--- config.mk ---
export PLATFORM = asap7
export DESIGN_NAME = data_stack
export DESIGN_NICKNAME = d
export VERILOG_FILES = /design/src/rtl/data_stack.sv
export SDC_FILE = /design/constraint.sdc
export NUM_CORES = 1
export LEC_CHECK = 0
export ABC_AREA = 1
export BUFFER_PORTS_ARGS = -buffer_cell BUFx2_ASAP7_75t_R
export CORE_MARGIN = 1
export CORE_UTILIZATION = 50
export CORNER = BC
export DETAILED_ROUTE_END_ITERATION = 6
export PLACE_DENSITY_LB_ADDON = 0.25
export SLEW_MARGIN = 40
export SYNTH_ARGS = -nofsm -noshare
export SYNTH_HDL_FRONTEND = slang
export SYNTH_SLANG_ARGS = --single-unit
--- constraint.sdc ---
# times in ps, capacitances in fF
create_clock -name CLK -period 530 [get_ports CLK]
set_clock_uncertainty 20 [all_clocks]
set_input_delay 26.5 -clock CLK [delete_from_list [all_inputs] [get_ports CLK]]
set_output_delay 26.5 -clock CLK [all_outputs]
set_load 5 [all_outputs]
--- src/rtl/data_stack.sv ---
// LIFO operand stack: register-array storage addressed by a stack pointer that doubles as depth.
// Exposes the two topmost entries and a sticky overflow/underflow error flag.
module data_stack #(
  parameter int WIDTH = 16,
  parameter int DEPTH = 16,
  parameter int PW    = 5
) (
  input  logic             CLK,
  input  logic             rst_n,
  input  logic             push,
  input  logic             pop,
  input  logic [WIDTH-1:0] din,
  output logic [WIDTH-1:0] top,
  output logic [WIDTH-1:0] next,
  output logic [PW-1:0]    depth,
  output logic             full,
  output logic             empty,
  output logic             err
);

  localparam int AW = PW - 1;

  logic [WIDTH-1:0] mem [DEPTH];
  logic [PW-1:0]    sp;
  logic             err_q;

  logic [AW-1:0] top_idx;
  logic [AW-1:0] next_idx;
  logic          do_push;
  logic          do_pop;
  logic          do_repl;
  logic          bad_op;
  logic          wr_en;
  logic [AW-1:0] wr_addr;

  assign top_idx  = AW'(sp - PW'(1));
  assign next_idx = AW'(sp - PW'(2));
  assign empty    = (sp == '0);
  assign full     = (sp == PW'(DEPTH));

  // NOTE: every signal assigned here gets a value on every path, so no latches are inferred.
  always_comb begin
    do_push = push & ~pop & ~full;
    do_pop  = pop & ~push & ~empty;
    do_repl = push & pop & ~empty;
    bad_op  = (pop & empty) | (push & ~pop & full);
    wr_en   = (do_push | do_repl) & rst_n;
    wr_addr = do_repl ? top_idx : sp[AW-1:0];
  end

  // NOTE: storage is deliberately not reset; entries at or above sp are masked off the outputs.
  always_ff @(posedge CLK) begin
    if (wr_en) mem[wr_addr] <= din;
  end

  // NOTE: sequential state uses non-blocking assignments only.
  always_ff @(posedge CLK or negedge rst_n) begin
    if (!rst_n) begin
      sp    <= '0;
      err_q <= 1'b0;
    end else begin
      if (do_push)     sp <= sp + PW'(1);
      else if (do_pop) sp <= sp - PW'(1);
      if (bad_op) err_q <= 1'b1;
    end
  end

  assign top   = (sp != '0)        ? mem[top_idx]  : '0;
  assign next  = (sp >= PW'(2))    ? mem[next_idx] : '0;
  assign depth = sp;
  assign err   = err_q;

endmodule

# ---- After elaboration in Yosys (flattened, before gate mapping)
# Memories as Yosys holds them, arrays and structs flattened.
# Index checks and enable logic that the tools add are counted.
dict set report totals {
  regBits 6
  ram_bits 256
  in_bits 20
  out_inout_bits 40
  wordCells 33
  memories 1
}
# memory words width rd rd_clocked_by_memory_dff wr line
set mem_list {}
lappend mem_list {mem 16 16 2 0 1 23} ;# logic [WIDTH-1:0] mem [DEPTH];
dict set report classes {
  add_sub_neg 3
  order_cmp 1
  eq_ne 1
  muxes 7
  bitwise 15
  n_reduce_logical 3
}
# operator n
set op_table {}
lappend op_table {{16-bit 2-to-1 mux} 2}
lappend op_table {{5-bit 2-to-1 mux} 2}
lappend op_table {{1-bit bitwise AND} 9}
lappend op_table {{5-bit by 1-bit adder with 5-bit output (second input constant)} 1}
lappend op_table {{5-bit == test (second input constant)} 1}
lappend op_table {{5-bit by 2-bit >= comparator with 1-bit output (second input constant)} 1}
lappend op_table {{5-bit logical NOT} 1}
lappend op_table {{5-bit nonzero test} 1}
lappend op_table {{5-bit by 1-bit subtractor with 5-bit output (second input constant)} 1}
lappend op_table {{4-bit 2-to-1 mux} 1}
lappend op_table {{1-bit NOT} 4}
lappend op_table {{4-bit by 2-bit subtractor with 4-bit output (second input constant)} 1}
lappend op_table {{1-bit 2-to-1 mux} 2}
lappend op_table {{1-bit bitwise OR} 2}
lappend op_table {{2-bit nonzero test} 1}

# ---- Longest topological paths before layout
# Gate-level depths: netlist of run 1.
dict set report depth {
  depth_word 7
  mapped_depth 12
}

# ---- Worst setup path after synthesis of run 1
# No wires, ideal clock.
dict set report synth_path {
  path_type {register to output}
  start {reg sp[1], in the netlist depth[1]}
  end {out next[10]}
  arrival_time_ps 234.4
  t_required_ps 483.5
  setup_slack_ps 249.1
  path_stages_with_launch 9
  n_path_buf 4
  cell_sequence {DFFASRHQNx1 BUFx6f NAND2x2 BUFx2 XOR2x2 BUFx2 BUFx2 AO221x1 OA21x2}
}
dict set report synth_via {
  elab_chain_len 3
  elab_cells_between_ends 4
  cone_classes {add/sub: 1; order compare: 1; mux: 1; memory: 1}
}
# item line
set synth_rtl {}
lappend synth_rtl {{start: declaration} 24} ;# logic [PW-1:0] sp;
lappend synth_rtl {{start signal: assignment} 62} ;# if (do_push) sp <= sp + PW'(1);
lappend synth_rtl {{start signal: assignment} 63} ;# else if (do_pop) sp <= sp - PW'(1);
lappend synth_rtl {{4-bit by 2-bit subtractor with 4-bit output} 37} ;# assign next_idx = AW'(sp - PW'(2));
lappend synth_rtl {{memory 16 x 16 bit} --}
lappend synth_rtl {{16-bit 2-to-1 mux *} 69} ;# assign next = (sp >= PW'(2)) ? mem[next_idx] : '0;
lappend synth_rtl {{end: declaration} 14} ;# output logic [WIDTH-1:0] next,
# Mark *: on every way between the ends. The rest lies on a longest branch, timed or not.

# ---- Final worst setup path of run 1
dict set report layout_path {
  start {reg sp[0], in the netlist depth[0]}
  end {out top[6]}
}
dict set report layout_via {
  elab_chain_len 3
  elab_cells_between_ends 4
  cone_classes {add/sub: 1; mux: 1; reduce/logical: 1; memory: 1}
}
# item line
set layout_rtl {}
lappend layout_rtl {{5-bit by 1-bit subtractor with 5-bit output} --}
lappend layout_rtl {{memory 16 x 16 bit} --}
lappend layout_rtl {{16-bit 2-to-1 mux *} 68} ;# assign top = (sp != '0) ? mem[top_idx] : '0;
lappend layout_rtl {{end: declaration} 13} ;# output logic [WIDTH-1:0] top,
# Marks and branches as above.

==> run metrics, run 1 <==
worst slew pin tran roughly 190 ps; Cell Pwr Density roughly 23000 nW/um^2; drt pass-1 iters 4; Starting Density 0.508; min-delay src din[7]; CTS tree built; area leader, netlist DFFHQNx1; total CTS buffers 17; post-route ant nets 0; Root Buffer BUFx8; # DRC 0; VDD IR max just over 9000 uV; post-synthesis register bit count 262; min-delay worst type in2reg; Fmax approximately 2000 MHz; WHS 3.99 ps; Iteration-0 DRC Markers ~330; via count 20663; I/O Buffers 59; wire length of the first global-routing pass about 11000 um; TritonCTS Sinks 262; Crit Path Class reg2out; worst-path fanout max between 70 and 80; status completed; share of post-route cells with drive strength above 1 0.191; Final nets ~2200; row cnt between 80 and 90; Final Hold Fails 0; final setup vio count 0; fin area ~280 um^2; Max Cap Viol 0; CTS max path bufs 3; Avg Inst Size Synth 0.127 um^2; Avg WL per Cell between 3 and 4 um; DR vias/cell between 8 and 9; launch point of the worst reg-to-reg path depth[0]$_DFFE_PN0P_; CTS H-tree lvls 1; dominant synthesized flop cell DFFHQNx1; Seq/Total Area, Yosys 0.278; fin crit period 496 ps; endpoint type of the worst setup path output pin; Worst Path Arrival between 400 and 500 ps; antenna cells 0; Crit path required time between 400 and 500 ps; Setup crit start depth[0]$_DFFE_PN0P_; Leakage roughly 0.15 uW; Mapped Area about 280 um^2; Die H ~26 um; Syn Inst Count roughly 2200; Yosys top cell area share 0.270; Post-CTS Resized 0; Area Overhead vs Synth 2.77%; vias in the first global route ~17000; die area around 650 um^2; ys async rst share 0.0229; worst skew pair latency 66 ps; total track usage 0.139; largest net degree at the start of global routing around 100; post-CTS setup buffers 0; unrepaired setup endpoints after global routing false; core area 545 um^2; Slew Limit Fails 0; fin crit share 0.937; DP HPWL approximately 4500 um; Routability Congestion about 0.58; Remaining Overflow, GRT 0; WL final approximately 7700 um; DP Area between 200 and 300 um^2; unique cell type count in the Yosys netlist 36; relative slew slack 0.396; largest cells by area after synthesis DFFHQNx1 27%, OAI21x1 12%, AO21x1 8.8%, AOI21x1 7.9%, NOR3x1 6.3%; # IOs 60; setup_tns 0 ps; critical path startpoint category flop; Yosys warning count 1; die width approximately 26 um; register clock-pin slew on the reported worst setup and hold paths approximately 14 ps
[cells in the final DEF (no fill, tap or decap), drive strengths merged]
cell type / count
OA211: 6
XOR2: 4
AO21: 280
BUF: 201
AOI22: 64
AND3: 12
OR3: 2
AO32: 2
AO22: 48
OAI22: 1
TIEHI: 6
AOI21: 188
AO221: 4
NOR3: 152
NAND3: 3
CKINVDC: 1
OR4: 1
DFFASRHQN: 6
DFFHQN: 256
AND2: 8
OAI21: 289
NOR2: 197
NAND2: 84
OA21: 68
INV: 305
[state kept, by name, indices dropped and copies added, names as in the netlist]
signal,flops
depth,5
mem,256
err,1
[path summary, 6_finish.rpt]
kind                                              to  slack, ps  cells after the start
worst max register to register   mem[3][8]$_DFFE_PP_         77                     12
worst min register to register  mem[12][2]$_DFFE_PP_         23                      3
worst min-delay path             mem[6][7]$_DFFE_PP_          4                      5
max in group asynchronous            err$_DFFE_PN0P_        463                      7
min in group asynchronous       depth[4]$_DFFE_PN0P_          8                      7
worst max-delay path                          top[6]         34                     11
[stage by stage]
step                setup slack (ps)  instances  power [uW]  utilization
floorplan                        249       2182        5370            -
global placement                 113       2261        5940        0.498
detailed placement               113       2261        5970        0.498
CTS                             40.3       2356        6600        0.519
global route                    27.7       2360        6850        0.522
finish                          33.6       2360        6670        0.522
[what timing repair did]
| action | 4_1_cts | 5_1_grt |
|---|---|---|
| hold buffers | 67 | 0 |
| endpoints found under the hold margin | 144 | 0 |
| endpoints found under the setup margin | 0 | 0 |
[Yosys cell counts (3+ instances only)]
library cell  count
AND2x2            8
AND3x1           12
AO21x1          280
AO221x1           4
AO22x1           48
AOI21x1         188
AOI22x1          64
BUFx12f          12
BUFx2           112
BUFx3            21
BUFx4             3
BUFx4f           16
BUFx6f           34
DFFASRHQNx1       6
DFFHQNx1        256
INVx1           287
INVx2             8
INVx3             6
NAND2x1          69
NAND2x2          15
NAND3x1           3
NOR2x1          150
NOR2x2           47
NOR3x1          108
NOR3x2           44
OA211x2           6
OA21x2           68
OAI21x1         289
XOR2x2            4
[cell families after synthesis]
| logic type | Yosys count | share of synthesized area |
|---|---|---|
| XOR/XNOR | 4 | 0.00232 |
| flip-flops | 262 | 0.278 |
| other | 1 | 0.000158 |
| AO/OA/AOI/OAI | 950 | 0.377 |
| buffers and inverters | 501 | 0.123 |
| AND/OR/NAND/NOR | 459 | 0.220 |
[per-layer routing]
layer  global-route usage  wire length (um)  vias to the layer above
M2                  0.344              2850                    11601
M1                      -                 -                     7246
M4                 0.0285               984                      138
M3                  0.283              3690                     1678
M6                      0                 0                        0
M7                      0                 0                        -
M5                 0.0184               141                        0
[layout make-up]
cell class	count	area, um^2
tie	6	0.262
clock inverter	5	0.642
inverter	301	13.5
tap	172	5.02
timing repair buffer	178	15.8
multi-input combinational	1413	166
clock buffer	23	6.27
sequential	262	76.9
fill	2806	261
[worst max-delay path, cell delays in order, from the launching register on]
cell         delay [ps]
DFFASRHQNx1          53
BUFx6f               34
NAND2x2              46
AND2x2               28
NOR2x2               30
INVx1                59
BUFx6f               31
NOR2x1               17
OAI21x1               8
NAND2x1              11
AOI21x1              12
BUFx2                24
[power breakdown]
group	internal [uW]	switching, uW
combinational	1580	2800
sequential	1390	266
clock	337	295
total	3310	3370
Power figures use the tool's default switching activity.
==> run 2, diff against run 1 <==
CORE_UTILIZATION = 67   (was 50)
==> run 2 against run 1 <==
- via count grew 1.3%
- global-route usage rose by 3.7 points
- cell count grew 0.89%
- hold slack got worse by 0.54 ps
- total power is essentially flat
- maximum frequency shrank 2.5%
- sequential share of layout area fell by 0.11 points
- critical path type unchanged
- critical endpoint is now top[1]
==> run metrics, run 2 (synthesis results as in run 1) <==
Crit path required time 484 ps (about the same); Clock power frac 0.101 (was 0.095); Worst Path Arrival 462 ps (was 450 ps); min-delay worst type in2reg (unchanged); GR peak layer M2 (unchanged); row cnt 74 (was 86); Fmax 1970 MHz (was 2010 MHz); fin crit share 0.960 (was 0.937); most used cell, CP BUFx3 (was BUFx6f); WHS 3.45 ps (was 3.99 ps); Remaining Overflow, GRT 0 (unchanged); Slowest cell on crit path DFFASRHQNx1 (was INVx1); Top Family by Delay on Critical Path buffers and inverters (unchanged); final setup vio count 0 (unchanged); Area Overhead vs Synth 3.19% (was 2.77%); drt pass-1 iters 4 (unchanged); Avg WL per Cell 3.11 um (was 3.25 um); Switching Power 3350 uW (was 3370 uW); die width 22.3 um (was 25.5 um); Net Sw Frac 0.501 (was 0.504); fin cells 2381 (was 2360); vias in the first global route 18235 (was 17462); Final Hold Fails 0 (unchanged); launch point of the worst reg-to-reg path depth[0]$_DFFE_PN0P_ (unchanged); Max Cap Viol 0 (unchanged); M2 Use GR 0.410 (was 0.344); VDD IR max 9180 uV (was 9250 uV); post-route ant nets 0 (unchanged); total power after layout 6680 uW (was 6670 uW); fin area 286 um^2 (was 285 um^2); antenna cells 0 (unchanged); Iteration-0 DRC Markers 386 (was 334); Cell Pwr Density 23400 nW/um^2 (was 23500 nW/um^2); share of post-route cells with drive strength above 1 0.208 (was 0.191); # DRC 0 (unchanged); Root Buffer BUFx4 (was BUFx8); P_int 3330 uW (was 3310 uW); r2r setup slk 48 ps (was 77 ps); worst-path fanout max 56 (was 76); Die H 22.3 um (was 25.5 um); worst slew pin tran 187 ps (was 193 ps); status completed (unchanged); fin crit period 509 ps (was 496 ps); placed insts 2228 (was 2261); Routability Congestion 0.594 (was 0.582); reg2reg end mem[8][9]$_DFFE_PP_ (was mem[3][8]$_DFFE_PP_); R2R cell count 8 (was 12); total CTS buffers 34 (was 17); post-CTS setup buffers 0 (unchanged); CTS tree built (unchanged); WL final 7400 um (was 7670 um); Reg power frac 0.249 (was 0.248); DP Area 270 um^2 (was 271 um^2); Largest register FFs 256 (unchanged); Worst Setup EP top[1] (was top[6]); core area 405 um^2 (was 545 um^2); Starting Density 0.684 (was 0.508); WP buf/inv 4 (unchanged); combinational power share 0.649 (was 0.657); grt M4 use 0.0477 (was 0.0285); wire length of the first global-routing pass 10900 um (was 11000 um); largest net degree at the start of global routing 149 (was 103); DR vias/cell 8.79 (was 8.76); endpoint type of the worst setup path output pin (unchanged); TritonCTS Sinks 262 (unchanged); register clock-pin slew on the reported worst setup and hold paths 12 ps (was 14 ps); Final nets 2232 (was 2199); critical path startpoint category flop (unchanged); worst skew pair latency 73 ps (was 66 ps); total track usage 0.176 (was 0.139); Crit Path Class reg2out (unchanged); DP HPWL 4330 um (was 4450 um); Slew Limit Fails 0 (unchanged); max incr delay on CP 58 ps (was 59 ps); largest reg by FF count mem (unchanged); setup_tns 0 ps (unchanged); CP cell instances BUFx3, NOR2x2, NOR2x1, INVx2, BUFx3, AND2x2, OA21x2, OAI21x1, AOI21x1, BUFx2 (was BUFx6f, NAND2x2, AND2x2, NOR2x2, INVx1, BUFx6f, NOR2x1, OAI21x1, NAND2x1, AOI21x1, BUFx2); Critical Path Stages 10 (was 11); relative slew slack 0.415 (was 0.396); most frequent cells in the layout 289 x OAI21x1, 285 x INVx1, 280 x AO21x1 (was 289 x OAI21x1, 286 x INVx1, 280 x AO21x1); CTS max path bufs 3 (unchanged); commonest non-fill, non-tap cell in the layout OAI21x1 (unchanged); unrepaired setup endpoints after global routing false (unchanged); Leakage 0.150 uW (was 0.151 uW); Setup crit start depth[0]$_DFFE_PN0P_ (unchanged); via count 20935 (was 20663); # IOs 60 (unchanged); die area 498 um^2 (was 652 um^2); I/O Buffers 59 (unchanged); M3 Track Usage GR 0.363 (was 0.283); CTS H-tree lvls 2 (was 1)
run 2: changes by cell type in the layout (fill, tap and decap cells not counted), sizes merged:
cell / delta
BUF: +47
INV: -1
CKINVDC: -1
run 2: area by class of cell:
class,count,area (um^2)
flip-flops and latches,262,76.9
clock inverters,3,0.219
fillers,2126,119
well taps,148,4.32
repair buffers,194,16.2
multi-input cells,1413,166
clock buffers,54,8.16
inverters,301,13.5
tie cells,6,0.262
run 2: power by group through the flow:
stage	logic, uW	registers, uW	clock network (uW)
final	4340	1660	678
after global routing	4450	1680	698
after CTS	4260	1660	672
after detailed placement	4230	1680	0
after global placement	4200	1680	0
after floorplan	3740	1630	0
run 2: layer usage:
metal / routed length, um / up-vias
M6: 0 / 2
M5: 187 / 4
M3: 3630 / 2073
M4: 1270 / 195
M2: 2320 / 11334
M7: 4 / -
M1: - / 7327
run 2: worst min path at each step:
stage            from  depth (start not counted)                   end
3_3_place_gp    rst_n                          1       err$_DFFE_PN0P_
6_report       din[0]                          5   mem[4][0]$_DFFE_PP_
4_1_cts        din[0]                          5  mem[12][0]$_DFFE_PP_
5_1_grt        din[0]                          5   mem[2][0]$_DFFE_PP_
3_5_place_dp    rst_n                          1       err$_DFFE_PN0P_
2_1_floorplan   rst_n                          0  depth[0]$_DFFE_PN0P_
run 2: what timing repair did:
item / CTS / global route
endpoints found under the hold margin: 222 / 0
hold buffers: 93 / 0
endpoints found under the setup margin: 0 / 5
resized for setup: 0 / 1
run 2: per-stage QoR:
| stage | utilization | setup WS, ps |
|---|---|---|
| after detailed placement | 0.666 | 55.7 |
| after global placement | 0.666 | 61.0 |
| after global routing | 0.706 | 13.1 |
| after floorplan | - | 249 |
| after CTS | 0.704 | 7.31 |
| final | 0.706 | 21.2 |
run 2: worst min-delay path: cells and delay by family:
family / cells / cell delay (ps)
compound gates: 1 / 10
buf+inv: 4 / 69
==> run 3, diff against run 2 <==
ABC_AREA = default   (was 1)
==> run 3 against run 2 <==
- via count shrank 15%
- global-route usage shrank 0.26 points
- wire length down 18%
- highest routed layer is now M6
- sequential share of layout area grew 5.7 points
- utilization rose by 0.90 points
- largest power group unchanged
- critical path type unchanged
==> run metrics, run 3 <==
status completed (unchanged); Reg power frac 0.295 (was 0.249); Crit Path Class reg2out (unchanged); vias in the first global route 15474 (was 18235); dominant synthesized flop cell DFFHQNx1 (unchanged); fin cells 1995 (was 2381); post-route ant nets 0 (unchanged); area leader, netlist DFFHQNx1 (unchanged); final setup vio count 0 (unchanged); Slew Limit Fails 0 (unchanged); setup ws final 35.6 ps (was 21.2 ps); Critical Path Stages 8 (was 10); DP Area 222 um^2 (was 270 um^2); Iteration-0 DRC Markers 557 (was 386); endpoint type of the worst setup path output pin (unchanged); row cnt 67 (was 74); Final Hold Fails 0 (unchanged); post-CTS setup buffers 0 (unchanged); Worst Setup EP top[12] (was top[1]); unrepaired setup endpoints after global routing false (unchanged); Final Util 0.715 (was 0.706); Seq/Total Area, Yosys 0.343 (was 0.278); R2R cell count 8 (unchanged); placed insts 1849 (was 2228); critical path startpoint category flop (unchanged); core area 330 um^2 (was 405 um^2); P_int 3540 uW (was 3330 uW); Switching Power 2530 uW (was 3350 uW); largest cells by area after synthesis DFFHQNx1 33%, NAND2x1 12%, OA21x2 10%, OA211x2 7.1%, AO21x1 4.4% (was DFFHQNx1 27%, OAI21x1 12%, AO21x1 8.8%, AOI21x1 7.9%, NOR3x1 6.3%); fin crit share 0.933 (was 0.960); VDD IR max 8420 uV (was 9180 uV); wire length of the first global-routing pass 8840 um (was 10900 um); Worst Path Arrival 448 ps (was 462 ps); WP buf/inv 3 (was 4); launch point of the worst reg-to-reg path depth[0]$_DFFE_PN0P_ (unchanged); CTS H-tree lvls 1 (was 2); largest reg by FF count mem (unchanged); combinational power share 0.601 (was 0.649); post-synthesis register bit count 262 (unchanged); Largest register FFs 256 (unchanged); CTS max path bufs 3 (unchanged); Mapped Area 224 um^2 (was 277 um^2); most frequent cell after synthesis NAND2x1 (was OAI21x1); worst skew pair latency 79 ps (was 73 ps); relative slew slack 0.397 (was 0.415); Setup crit start depth[0]$_DFFE_PN0P_ (unchanged); setup_tns 0 ps (unchanged); most frequent cells in the layout 313 x NAND2x1, 256 x DFFHQNx1, 230 x OA21x2 (was 289 x OAI21x1, 285 x INVx1, 280 x AO21x1); max incr delay on CP 72 ps (was 58 ps); Leakage 0.146 uW (was 0.150 uW); TritonCTS Sinks 262 (unchanged); min-delay worst type in2reg (unchanged); fin area 236 um^2 (was 286 um^2); top cells by count, synth 313 x NAND2x1, 256 x DFFHQNx1, 230 x OA21x2, 140 x INVx1, 136 x OA211x2 (was 289 x OAI21x1, 287 x INVx1, 280 x AO21x1, 256 x DFFHQNx1, 188 x AOI21x1); Area Overhead vs Synth 5.38% (was 3.19%); Top Family by Delay on Critical Path simple AND/OR/NAND/NOR gates (was buffers and inverters); Final nets 1862 (was 2232); Yosys warning count 1 (unchanged); Clock power frac 0.104 (was 0.101); Crit path required time 484 ps (about the same); Slowest cell on crit path DFFASRHQNx1 (unchanged); CP cell instances BUFx6f, AND3x1, BUFx3, AND2x2, OA222x2, OR4x1, AOI21x1, BUFx2 (was BUFx3, NOR2x2, NOR2x1, INVx2, BUFx3, AND2x2, OA21x2, OAI21x1, AOI21x1, BUFx2); I/O Buffers 59 (unchanged); Post-CTS Resized 0 (unchanged); drt pass-1 iters 4 (unchanged); register clock-pin slew on the reported worst setup and hold paths 13 ps (was 12 ps); total track usage 0.173 (was 0.176); Root Buffer BUFx4 (unchanged); # IOs 60 (unchanged); antenna cells 0 (unchanged); Syn Inst Count 1792 (was 2177); via count 17873 (was 20935); Net Sw Frac 0.417 (was 0.501); die width 20.3 um (was 22.3 um); hold_buf cts 94 (was 93); Routability Congestion 0.602 (was 0.594); unique cell type count in the Yosys netlist 42 (was 36); WL final 6090 um (was 7400 um); Max Cap Viol 0 (unchanged); Avg Inst Size Synth 0.125 um^2 (was 0.127 um^2); Cell Pwr Density 25700 nW/um^2 (was 23400 nW/um^2); # DRC 0 (unchanged); Fmax 2020 MHz (was 1970 MHz); CTS tree built (unchanged); ys async rst share 0.0229 (unchanged); reg2reg end mem[6][8]$_DFFE_PP_ (was mem[8][9]$_DFFE_PP_); share of post-route cells with drive strength above 1 0.416 (was 0.208); DR vias/cell 8.96 (was 8.79); r2r setup slk 157 ps (was 48 ps); Die H 20.3 um (was 22.3 um); largest net degree at the start of global routing 101 (was 149); die area 412 um^2 (was 498 um^2); commonest non-fill, non-tap cell in the layout NAND2x1 (was OAI21x1); dpl ws 161 ps (was 55.7 ps); worst slew pin tran 193 ps (was 187 ps); Avg WL per Cell 3.05 um (was 3.11 um); DP HPWL 3660 um (was 4330 um); worst-path fanout max 97 (was 56); Yosys top cell area share 0.333 (was 0.270); Remaining Overflow, GRT 0 (unchanged); fin crit period 494 ps (was 509 ps); Starting Density 0.679 (was 0.684); total CTS buffers 31 (was 34)
run 3: cell types whose count changed after synthesis, sizes merged, moves of 130 or more:
| cell | before | now |
|---|---|---|
| OAI21 | 289 | 17 |
| NAND2 | 84 | 316 |
| NOR2 | 197 | 16 |
| AOI21 | 188 | 25 |
| OA21 | 68 | 230 |
| INV | 301 | 141 |
| AO21 | 280 | 122 |
| NOR3 | 152 | 2 |
| OA211 | 6 | 136 |
run 3: worst min-delay path, stage by stage:
cell,delay (ps)
BUFx2,11
BUFx2,12
BUFx2,18
BUFx2,18
AO221x1,18
BUFx2,13
run 3: cell families (layout without fill, tap and decap cells):
| family | count (synthesis) | after routing | synth area share |
|---|---|---|---|
| other | 1 | 6 | 0.000195 |
| AOI/OAI and AO/OA | 645 | 645 | 0.333 |
| xor gates and xnor gates | 14 | 14 | 0.0100 |
| buffers and inverters | 311 | 375 | 0.0890 |
| and+or+nand+nor | 559 | 559 | 0.225 |
| DFF | 262 | 262 | 0.343 |
run 3: power by group through the flow:
stage | Sequential, uW | Clock [uW] | Combinational, uW
6_report | 1790 | 632 | 3650
5_1_grt | 1810 | 651 | 3740
4_1_cts | 1790 | 626 | 3590
3_5_place_dp | 1810 | 0 | 3540
3_3_place_gp | 1810 | 0 | 3520
2_1_floorplan | 1760 | 0 | 3070
run 3: area by class of cell:
class	count	area, um^2
Tap cell	134	3.91
Tie cell	6	0.262
Clock buffer	51	7.51
Timing Repair Buffer	182	14.1
Fill cell	1684	94.1
Clock inverter	1	0.0729
Sequential cell	262	76.9
Multi-Input combinational cell	1218	127
Inverter	141	6.18
run 3: metal layers:
metal	wire length, um	global-route usage
M7	0	0
M6	10	0
M5	229	0.0376
M4	1040	0.0452
M3	2960	0.360
M2	1850	0.400
run 3: worst min-delay path by stage:
stage	end	slack [ps]	depth (start not counted)	from
2_1_floorplan	depth[0]$_DFFE_PN0P_	-10	0	rst_n
3_3_place_gp	depth[3]$_DFFE_PN0P_	12	1	rst_n
3_5_place_dp	depth[3]$_DFFE_PN0P_	12	1	rst_n
4_1_cts	depth[2]$_DFFE_PN0P_	2	8	rst_n
5_1_grt	err$_DFFE_PN0P_	4	6	pop
6_report	err$_DFFE_PN0P_	6	6	pop
run 3: stage by stage:
| step | hold WS [ps] | total power [uW] |
|---|---|---|
| finish | 6.49 | 6080 |
| global route | 3.97 | 6200 |
| CTS | 2.41 | 6010 |
| detailed placement | 11.7 | 5350 |
| global placement | 11.8 | 5330 |
| floorplan | -10.4 | 4830 |
